**src/rtl/gpo_ctrl.sv**
```systemverilog
// General-purpose output slot: W output pins with atomic set/clear/toggle,
// per-bit blink at a programmable rate and a timed one-shot pulse overlay.
module gpo_ctrl #(
    parameter int W  = 8,
    parameter int CW = 32
) (
    input  logic          clk,
    input  logic          reset,
    input  logic          cs,
    input  logic          read,
    input  logic          write,
    input  logic [4:0]    addr,
    input  logic [31:0]   wr_data,
    output logic [31:0]   rd_data,
    output logic [W-1:0]  dout
);

    localparam logic [4:0] ADDR_DATA  = 5'd0;
    localparam logic [4:0] ADDR_SET   = 5'd1;
    localparam logic [4:0] ADDR_CLR   = 5'd2;
    localparam logic [4:0] ADDR_TOG   = 5'd3;
    localparam logic [4:0] ADDR_MODE  = 5'd4;
    localparam logic [4:0] ADDR_DIV   = 5'd5;
    localparam logic [4:0] ADDR_PLEN  = 5'd6;
    localparam logic [4:0] ADDR_PTRIG = 5'd7;
    localparam logic [4:0] ADDR_STAT  = 5'd8;

    logic          wr;
    logic [W-1:0]  wr_bits;
    logic [CW-1:0] wr_cnt;

    logic [W-1:0]  data_reg;
    logic [W-1:0]  mode_reg;
    logic [CW-1:0] div_reg;
    logic [CW-1:0] plen_reg;
    logic [W-1:0]  pmask;
    logic [CW-1:0] pcnt;
    logic [CW-1:0] bcnt;
    logic          phase;
    logic          pulse_busy;
    logic          ptrig_fire;

    // Reads are side-effect free, so the read strobe carries no information here.
    logic unused_ok;
    assign unused_ok = ^{read, wr_data};

    assign wr         = cs && write;
    assign wr_bits    = wr_data[W-1:0];
    assign wr_cnt     = wr_data[CW-1:0];
    assign pulse_busy = (pcnt != '0);
    assign ptrig_fire = wr && (addr == ADDR_PTRIG) && (plen_reg != '0);

    always_ff @(posedge clk or posedge reset) begin
        if (reset) begin
            data_reg <= '0;
        end else if (wr) begin
            case (addr)
                ADDR_DATA: data_reg <= wr_bits;
                ADDR_SET:  data_reg <= data_reg | wr_bits;
                ADDR_CLR:  data_reg <= data_reg & ~wr_bits;
                ADDR_TOG:  data_reg <= data_reg ^ wr_bits;
                default:   data_reg <= data_reg;
            endcase
        end
    end

    always_ff @(posedge clk or posedge reset) begin
        if (reset) begin
            mode_reg <= '0;
            div_reg  <= '0;
            plen_reg <= '0;
        end else if (wr) begin
            if (addr == ADDR_MODE) mode_reg <= wr_bits;
            if (addr == ADDR_DIV)  div_reg  <= wr_cnt;
            if (addr == ADDR_PLEN) plen_reg <= wr_cnt;
        end
    end

    // Blink engine: a DIV write restarts the half-period with phase high on the same edge.
    always_ff @(posedge clk or posedge reset) begin
        if (reset) begin
            bcnt  <= '0;
            phase <= 1'b1;
        end else if (wr && (addr == ADDR_DIV)) begin
            bcnt  <= '0;
            phase <= 1'b1;
        end else if (div_reg == '0) begin
            bcnt  <= '0;
            phase <= 1'b1;
        end else if (bcnt == div_reg - CW'(1)) begin
            bcnt  <= '0;
            phase <= ~phase;
        end else begin
            bcnt  <= bcnt + CW'(1);
        end
    end

    // Pulse engine: a retrigger takes priority over expiry of the running pulse.
    always_ff @(posedge clk or posedge reset) begin
        if (reset) begin
            pmask <= '0;
            pcnt  <= '0;
        end else if (ptrig_fire) begin
            pmask <= wr_bits;
            pcnt  <= plen_reg;
        end else if (pulse_busy) begin
            pcnt <= pcnt - CW'(1);
            if (pcnt == CW'(1)) pmask <= '0;
        end
    end

    assign dout = (data_reg & (~mode_reg | {W{phase}})) | (pmask & {W{pulse_busy}});

    always_comb begin
        rd_data = '0;
        case (addr)
            ADDR_DATA: rd_data = 32'(data_reg);
            ADDR_MODE: rd_data = 32'(mode_reg);
            ADDR_DIV:  rd_data = 32'(div_reg);
            ADDR_PLEN: rd_data = 32'(plen_reg);
            ADDR_STAT: rd_data = {30'd0, phase, pulse_busy};
            default:   rd_data = '0;
        endcase
    end

endmodule
```
**config.mk**
```make
export PLATFORM = asap7
export DESIGN_NAME = gpo_ctrl
export DESIGN_NICKNAME = d
export VERILOG_FILES = /design/src/rtl/gpo_ctrl.sv
export SDC_FILE = /design/constraint.sdc
export NUM_CORES = 1
export LEC_CHECK = 0
export ABC_AREA = 0
export BUFFER_PORTS_ARGS = -buffer_cell BUFx4_ASAP7_75t_R
export CORE_MARGIN = 2
export CORE_UTILIZATION = 25
export CORNER = TC
export CTS_CLUSTER_DIAMETER = 25
export CTS_CLUSTER_SIZE = 25
export DETAILED_ROUTE_END_ITERATION = 12
export GPL_ROUTABILITY_DRIVEN = 0
export PLACE_DENSITY = 0.5
export RECOVER_POWER = 100
export SYNTH_ARGS = -nofsm -noshare
export SYNTH_HDL_FRONTEND = slang
export SYNTH_SLANG_ARGS = --single-unit
```
**constraint.sdc**
```tcl
# times in ps, capacitances in fF
create_clock -name clk -period 785 [get_ports clk]
set_input_delay 117.75 -clock clk [delete_from_list [all_inputs] [get_ports clk]]
set_output_delay 117.75 -clock clk [all_outputs]
set_load 1 [all_outputs]
```
==> results of run 1 <==
-- layout make-up --
class                           count  area, um^2  area share, %
Clock buffer                       24       6.284          3.986
Tap cell                          170       4.957          3.144
Timing Repair Buffer               86       8.573          5.438
Multi-Input combinational cell    640       70.80          44.91
Clock inverter                      8      0.7290         0.4624
Inverter                           37       1.618          1.027
Sequential cell                   153       58.00          36.79
Tie cell                          153       6.692          4.245
-- per-layer routing --
layer | vias to the layer above | GRT usage [%] | share of wire [%]
M4 | 81 | 1.407 | 6.0
M6 | 0 | 0 | 0
M2 | 5698 | 12.72 | 41
M5 | 0 | 1.597 | 3.2
M7 | - | 0 | 0
M3 | 411 | 11.13 | 50
M1 | 3452 | - | -
-- placed cells by master, fill, tap and decap left out, types with 6 or more instances in the layout --
cell type	count
DFFASRHQNx1	153
TIEHIx1	153
NAND2x1	98
OA21x2	84
BUFx4	79
AND4x1	57
AND3x1	48
XOR2x2	43
XNOR2x2	40
AO21x1	40
INVx1	37
OAI21x1	32
OAI22x1	31
OR3x1	26
AND5x1	20
NOR2x1	17
AOI21x1	16
BUFx16f	16
AND2x2	15
OR2x2	11
BUFx2	10
NAND3x1	9
OA211x2	9
AO22x1	8
OR5x1	8
AO32x1	7
OA222x2	7
OR4x1	6
-- worst max-delay path: cells and delay by family (launching register included) --
family                 cells  cell delay, ps
AO/OA/AOI/OAI              1              49
buffers and inverters      1              28
flip-flops                 1              74
AND/OR/NAND/NOR            5             284
-- synthesized netlist by cell type (9+ instances only) --
cell / n / area share (%)
OA211x2: 9 / 0.78
AOI21x1: 16 / 1.4
OAI21x1: 32 / 2.8
OA21x2: 84 / 6.3
NAND3x1: 9 / 1.1
OAI22x1: 31 / 3.3
NOR2x1: 17 / 1.1
XNOR2x2: 40 / 4.7
AND5x1: 20 / 1.7
AND3x1: 48 / 3.1
BUFx2: 65 / 3.5
AO21x1: 40 / 2.6
NAND2x1: 98 / 6.3
OR3x1: 26 / 1.7
AND2x2: 15 / 0.97
OR2x2: 11 / 0.71
AND4x1: 57 / 4.3
DFFASRHQNx1: 153 / 43
INVx1: 37 / 1.2
XOR2x2: 43 / 5.1
-- per-stage QoR --
stage / cell area [um^2] / setup WS (ps) / utilization, % / total power, uW
2_1_floorplan: 141.9 / 85.44 / - / 450.5
3_3_place_gp: 150.9 / 205.5 / 28.38 / 482.6
3_5_place_dp: 150.9 / 206.9 / 28.38 / 484.5
4_1_cts: 157.9 / 144.9 / 29.69 / 763.0
5_1_grt: 157.7 / 128.5 / 29.65 / 782.4
6_report: 157.7 / 144.3 / 29.65 / 758.7
-- report_power, final --
| part | internal, uW | total [uW] | switching (uW) |
|---|---|---|---|
| Clock | 172 | 277 | 106 |
| Sequential | 248 | 309 | 60.6 |
| Combinational | 108 | 172 | 64.4 |
-- cells by family after synthesis --
kind of cell,share of synthesized area [%]
simple gates,22.34
compound gates,20.15
flops,42.87
buf+inv,4.763
xor+xnor,9.839
other cells,0.03233
-- worst max-delay path by stage --
stage,endpoint,cells after the start
3_3_place_gp,bcnt[31],8
5_1_grt,rd_data[0],7
2_1_floorplan,phase,1
6_report,rd_data[0],7
3_5_place_dp,bcnt[31],8
4_1_cts,rd_data[0],7
==> flow_summary.toml, run 1 <==
[outcome]
status = "finished with violations"
violations = "max-slew violations"

[clock_network]
root_buffer = "BUFx8"
cts_buffers = 17
post-cts-setup-buffer-count = 0
cts_tree = "built"
path_clk_slew_ps = 14
ctsLongestPathBuffers = 2
cts_sinks = 153
cts_max_level = 4
hold_buffers = 0
clock_latency_ps = 82
ctsResizeCount = 0

[timing]
finalCritPeriodShare_pct = 81.61
rsz0062_at_grt = "false"
fin_skew_ps = 8.624
finalHoldViolations = 0
slew_headroom_pct = -35.86
final.min_clock_period_ps = 640.7
fmax_mhz = 1561
worst_slew_pin_slew_ps = 434.8
holdWs_ps = 64.74
fin_setup_tns_ps = 0
setup-violations-final = 0
drv_slew = 88

[critical_path]
end_kind = "primary output"
reg2reg_from = "div_reg[1]"
critPathMaxStageDelay_ps = 74
crit_slowest_cell = "DFFASRHQNx1"
rrSetupSlack_ps = 201
r2r_end = "bcnt[31]"
rr_worst_depth = 8
cp_cell_sequence = "AND5x1 -> AND4x1 -> AND5x1 -> AND2x2 -> NAND2x1 -> AO21x1 -> BUFx4"
cp-start-kind = "register"
path_common_cell = "AND5x1"
crit_type = "register to primary output"
cp.required_ps = 667
arrival_ps = 523
worstPathMaxFanout = 24
crit_path_start = "pcnt[1]"

[layout]
insertedDiodeCount = 0
drive_gt1_share_pct = 29.88
fin_cells = 1271
fillers = 2442
syn2layout_area_growth_pct = 16.53
nNetsFinal = 1130

[synth]
ys_warn_count = 1
postSynthCellCount = 897
synthArstFlopShare_pct = 100.0
yosysSeqAreaShare_pct = 42.87
synthFlopType = "DFFASRHQNx1"
syn_area_per_cell_um2 = 0.1508
ys_seq_elements = 153
netlist_area_um2 = 135.3
yosysUniqueCellTypes = 32

[hold_path]
worstHoldPathType = "register to register"
min_path_cells = 1
hold_end = "pcnt[15]"
hold_path.startpoint = "plen_reg[15]"

[detailed_routing]
wl_per_cell_um = 2.695
first_pass_iters = 4
wl_m3_um = 1704
drcViolationCount = 0
wl_m2_um = 1404
viasPerCell = 7.586
drtIter0Drc = 246
wl_m4_um = 206
final_antenna_net_count = 0
finalWirelength_um = 3425
via_count = 9642

[floorplanning]
num_rows = 85
fp.dieW_um = 27.26
initial_core_util_pct = 25.45
ioPinCount = 82
core_area_um2 = 531.7
die-area_um2 = 743.2
die-height_um = 27.26

[pwr]
power_density_nw_per_um2 = 4812
ir_drop_uv = 1818
p_leak_uw = 0.1223

[place]
dp_hpwl_um = 2474
portBuffers = 80
dp.cells = 1239

[global_routing]
grt_pass1_wl_um = 5103
grt_overflow = 0
first_global_vias = 8582
grt_max_degree = 88
gr-usage-all-layers_pct = 5.522

[job]
maxCapViolCount = 0
No activity file was read; power rests on OpenSTA's default activity.
==> run 2: changes to the inputs <==
--- a/config.mk
+++ b/config.mk
@@ -14,7 +14,7 @@
 export CTS_CLUSTER_SIZE = 25
 export DETAILED_ROUTE_END_ITERATION = 12
 export GPL_ROUTABILITY_DRIVEN = 0
-export PLACE_DENSITY = 0.5
+export PLACE_DENSITY = 0.51
 export RECOVER_POWER = 100
 export SYNTH_ARGS = -nofsm -noshare
 export SYNTH_HDL_FRONTEND = slang
==> constraint.sdc (replaced) <==
# times in ps, capacitances in fF
create_clock -name clk -period 560 [get_ports clk]
set_input_delay 84 -clock clk [delete_from_list [all_inputs] [get_ports clk]]
set_output_delay 84 -clock clk [all_outputs]
set_load 1 [all_outputs]
==> run 2 against run 1 <==
The flow finishes with violations (max-capacitance violations, max-slew violations). Via count up 0.11%. Clock skew down 1.2 ps. Die area is the same. Largest cell class unchanged. Non-clock buffer count is 23 higher. First-iteration DRC count is 23% lower. Sequential share of layout area shrank 0.45 points. Register-to-register slack worse by 150 ps. Total power grew 41%. Setup slack worse by 120 ps. Clock power increased by 41%. Final area increased by 1.2%.
==> flow_summary.toml, run 2 (same netlist as run 1, synthesis figures left out) <==
[outcome]
status = "finished with violations"
violations = "max-capacitance violations, max-slew violations"

[detailed_routing]
wl_m3_um = 1672
viasPerCell = 7.471
finalWirelength_um = 3418
drcViolationCount = 0
drtIter0Drc = 189
wl_m2_um = 1436
via_count = 9653
final_antenna_net_count = 0
wl_m4_um = 178
first_pass_iters = 4
wl_per_cell_um = 2.646

[clock_network]
cts_buffers = 17
cts_sinks = 153
path_clk_slew_ps = 12
clock_latency_ps = 80
ctsLongestPathBuffers = 2
cts_tree = "built"
cts_max_level = 4
root_buffer = "BUFx8"
post-cts-setup-buffer-count = 0

[hold_path]
worstHoldPathType = "input pin to register"

[critical_path]
cp.required_ps = 476
crit_type = "register to primary output"
worstPathMaxFanout = 10
end_kind = "primary output"
cp-start-kind = "register"
arrival_ps = 450

[layout]
nNetsFinal = 1153
syn2layout_area_growth_pct = 17.98
utilization_pct = 30.02
fin_cells = 1292
final_cell_mix = "153 x DFFASRHQNx1, 153 x TIEHIx1, 97 x NAND2x1"
insertedDiodeCount = 0
drive_gt1_share_pct = 31.28

[floorplanning]
num_rows = 85
ioPinCount = 82
die-area_um2 = 743.2
core_area_um2 = 531.7
fp.dieW_um = 27.26
die-height_um = 27.26
initial_core_util_pct = 25.45

[pwr]
ir_drop_uv = 3002
power_density_nw_per_um2 = 6700
fin_total_pwr_uw = 1069
p_leak_uw = 0.1259

[global_routing]
grt_max_degree = 61
gr-usage-all-layers_pct = 5.531
first_global_vias = 8514
grt_pass1_wl_um = 5086
grt_overflow = 0

[timing]
drv_slew = 54
worst_slew_pin_slew_ps = 510.0
fin_skew_ps = 7.395
finalHoldViolations = 0
slew_headroom_pct = -59.39
fmax_mhz = 1871
fin_setup_tns_ps = 0
finalCritPeriodShare_pct = 95.42
setup-violations-final = 0
rsz0062_at_grt = "false"
final.min_clock_period_ps = 534.4

[place]
dp.cells = 1262
dp_hpwl_um = 2564
portBuffers = 80

[job]
maxCapViolCount = 1
[run 2: cell types whose count changed in the layout (fill, tap and decap cells not counted), sizes merged]
cell,change
INV,-3
BUF,+24
[run 2: report_power, final]
group | leakage (uW) | switching, uW | internal (uW)
logic | 0.0874 | 99.4 | 156
registers | 0.0278 | 76.2 | 348
clock network | 0.0107 | 140 | 250
[run 2: cell type report]
class                      instances  area [um^2]
clock buffer                      25        6.619
clock inverter                     5       0.3791
fill                            2438        372.1
inverter                          37        1.618
multi-input combinational        640        70.86
sequential                       153        58.00
tap                              170        4.957
tie                              153        6.692
timing repair buffer             109        10.48
[run 2: path summary, 6_finish.rpt]
kind | start | to | depth (start not counted) | slack [ps]
max in group asynchronous | reset | bcnt[5] | 3 | 145
min reg2reg | plen_reg[16] | pcnt[16] | 1 | 65
min in group asynchronous | reset | pcnt[17] | 2 | 143
min | wr_data[19] | div_reg[19] | 2 | 36
max reg2reg | div_reg[4] | bcnt[6] | 9 | 50
max | pcnt[1] | rd_data[0] | 7 | 26
[run 2: metrics by stage]
step | setup slack [ps] | hold slack [ps] | cell area (um^2)
2_1_floorplan | 99.43 | 61.87 | 142.0
3_3_place_gp | 68.79 | 68.28 | 153.0
3_5_place_dp | 68.95 | 67.96 | 153.0
4_1_cts | 7.637 | 27.83 | 160.0
5_1_grt | 10.19 | 30.71 | 159.6
6_report | 25.63 | 36.03 | 159.6
[run 2: what timing repair did]
item / 4_1_cts / 5_1_grt
setup endpoints to repair: 0 / 5
resized for setup: 0 / 1
hold buffers: 0 / 0
[run 2: worst max-delay path, cell delays in order (launching register included)]
cell and delay (ps):
DFFASRHQNx1 73, AND5x1 60, AND4x1 52, AND5x1 62, AND2x2 39, NAND2x2 22, AO21x1 31, BUFx4 27
[run 2: per-layer routing]
metal / global-route usage [%] / part of all wire (%)
M2: 13.12 / 42
M3: 10.99 / 49
M4: 0.9849 / 5.2
M5: 1.829 / 3.8
M6: 0 / 0
M7: 0 / 0
==> run 3: changes to the inputs <==
--- a/config.mk
+++ b/config.mk
@@ -7,6 +7,8 @@
 export LEC_CHECK = 0
 export ABC_AREA = 0
 export BUFFER_PORTS_ARGS = -buffer_cell BUFx4_ASAP7_75t_R
+export CELL_PAD_IN_SITES_DETAIL_PLACEMENT = 0
+export CELL_PAD_IN_SITES_GLOBAL_PLACEMENT = 1
 export CORE_MARGIN = 2
 export CORE_UTILIZATION = 25
 export CORNER = TC
@@ -14,7 +16,7 @@
 export CTS_CLUSTER_SIZE = 25
 export DETAILED_ROUTE_END_ITERATION = 12
 export GPL_ROUTABILITY_DRIVEN = 0
-export PLACE_DENSITY = 0.51
+export PLACE_DENSITY = 0.58
 export RECOVER_POWER = 100
 export SYNTH_ARGS = -nofsm -noshare
 export SYNTH_HDL_FRONTEND = slang
==> constraint.sdc (replaced) <==
# times in ps, capacitances in fF
create_clock -name clk -period 560 [get_ports clk]
set_input_delay 84 -clock clk [delete_from_list [all_inputs] [get_ports clk]]
set_output_delay 84 -clock clk [all_outputs]
set_load 2 [all_outputs]
==> run 3 against run 2 <==
Setup slack gained 2.7 ps. Clock skew is 0.14 ps higher. Via count increased by 0.36%. Clock power is 1% higher. Sequential cell count is the same. The flow still finishes with violations (max-capacitance violations, max-slew violations).
==> flow_summary.toml, run 3 (same netlist as run 1, synthesis figures left out) <==
[critical_path]
rrSetupSlack_ps = 49
critPathMaxStageDelay_ps = 71
cp_cell_sequence = "AND5x1 -> AND4x1 -> AND5x1 -> AND2x2 -> NAND2x2 -> AO21x1 -> BUFx4"
worstPathMaxFanout = 10
cp.buffers_inverters = 1
r2r_end = "bcnt[31]"
rr_worst_depth = 9
path_common_cell = "AND5x1"
end_kind = "primary output"
cp-start-kind = "register"
cp.required_ps = 476
cpLargestDelayFamily = "simple AND/OR/NAND/NOR gates"
crit_slowest_cell = "DFFASRHQNx1"
reg2reg_from = "div_reg[4]"
crit_type = "register to primary output"
arrival_ps = 448

[place]
dp.cells = 1259
dp_hpwl_um = 2602
pre_cts_ws_ps = 74.34
portBuffers = 80
place_area_um2 = 152.7

[floorplanning]
core_area_um2 = 531.7
num_rows = 85
initial_core_util_pct = 25.45
ioPinCount = 82
die-height_um = 27.26
die-area_um2 = 743.2
fp.dieW_um = 27.26

[timing]
worst_slew_pin_slew_ps = 681.3
finalWorstSetupSlack_ps = 28.31
final.min_clock_period_ps = 531.7
rsz0062_at_grt = "false"
fin_skew_ps = 7.535
drv_slew = 73
finalCritPeriodShare_pct = 94.94
fin_setup_tns_ps = 0
fmax_mhz = 1881
finalHoldViolations = 0
setup-violations-final = 0
slew_headroom_pct = -112.9

[detailed_routing]
finalWirelength_um = 3480
first_pass_iters = 4
via_count = 9688
viasPerCell = 7.498
wl_m2_um = 1445
drtIter0Drc = 173
wl_m4_um = 191
wl_per_cell_um = 2.693
drcViolationCount = 0
final_antenna_net_count = 0
wl_m3_um = 1730

[layout]
fillers = 2497
regArea_um2 = 58.00
final_cell_mix = "153 x DFFASRHQNx1, 153 x TIEHIx1, 97 x NAND2x1"
syn2layout_area_growth_pct = 17.94
fin_cells = 1292
multi_input_area_um2 = 70.86
nNetsFinal = 1151
insertedDiodeCount = 0
drive_gt1_share_pct = 31.28
design_area_um2 = 159.6

[global_routing]
first_global_vias = 8604
grt_overflow = 0
grt_max_degree = 73
gr-usage-all-layers_pct = 5.612
grt_pass1_wl_um = 5149

[clock_network]
cts_buffers = 17
cts_max_level = 4
ctsLongestPathBuffers = 2
path_clk_slew_ps = 13
root_buffer = "BUFx8"
clock_latency_ps = 82
cts_sinks = 153
cts_tree = "built"

[outcome]
status = "finished with violations"
violations = "max-capacitance violations, max-slew violations"

[pwr]
p_int_uw = 750.2
fin_total_pwr_uw = 1079
pwr-share-seq_pct = 39.5
p_leak_uw = 0.1256
power_density_nw_per_um2 = 6762
switching_power_uw = 328.7
comb_power_share_pct = 24.0
ir_drop_uv = 2831
p_sw_share_pct = 30.46
p_clk_share_pct = 36.6

[hold_path]
hold_end = "plen_reg[25]"
worstHoldPathType = "input pin to register"
min_path_cells = 2
hold_path.startpoint = "wr_data[25]"

[job]
maxCapViolCount = 1
-- run 3: through the flow --
| stage | hold WS, ps | util, % |
|---|---|---|
| 4_1_cts | 24.81 | 30.06 |
| 3_3_place_gp | 67.60 | 28.73 |
| 6_report | 34.23 | 30.01 |
| 2_1_floorplan | 61.87 | - |
| 3_5_place_dp | 67.79 | 28.73 |
| 5_1_grt | 30.15 | 30.01 |
-- run 3: per-layer routing --
metal  GRT usage, %  part of all wire (%)  up-vias
M1                -                     -     3494
M2            12.98                    42     5714
M3            11.29                    50      397
M4            1.386                   5.5       83
M5            1.646                   3.2        0
M6                0                     0        0
M7                0                     0        -
-- run 3: timing repair --
item / in CTS / in global routing
resized for setup: 0 / 1
endpoints found under the setup margin: 0 / 9
setup buffers: 0 / 1
hold buffers: 0 / 0
-- run 3: area by class of cell --
type / instances / share of cell area [%]
multi-input cells: 640 / 44.41
tie cells: 153 / 4.194
clock inverters: 8 / 0.4386
flip-flops and latches: 153 / 36.35
well taps: 170 / 3.107
inverters: 37 / 1.014
repair buffers: 107 / 6.469
clock buffers: 24 / 4.020
-- run 3: worst max path at each step --
stage / from / end / slack, ps / depth (start not counted)
global route: pcnt[1] / rd_data[0] / 12 / 7
global placement: div_reg[4] / bcnt[31] / 76 / 9
CTS: pcnt[1] / rd_data[0] / 11 / 7
finish: pcnt[1] / rd_data[0] / 28 / 7
floorplan: pcnt[1] / rd_data[0] / 96 / 8
detailed placement: div_reg[4] / bcnt[31] / 74 / 9
-- run 3: power by group through the flow --
stage,clock network (uW),logic [uW],registers [uW]
after global placement,0,256,430
after CTS,399,258,425
after floorplan,0,221,412
after global routing,408,270,431
after detailed placement,0,257,431
final,394,259,426
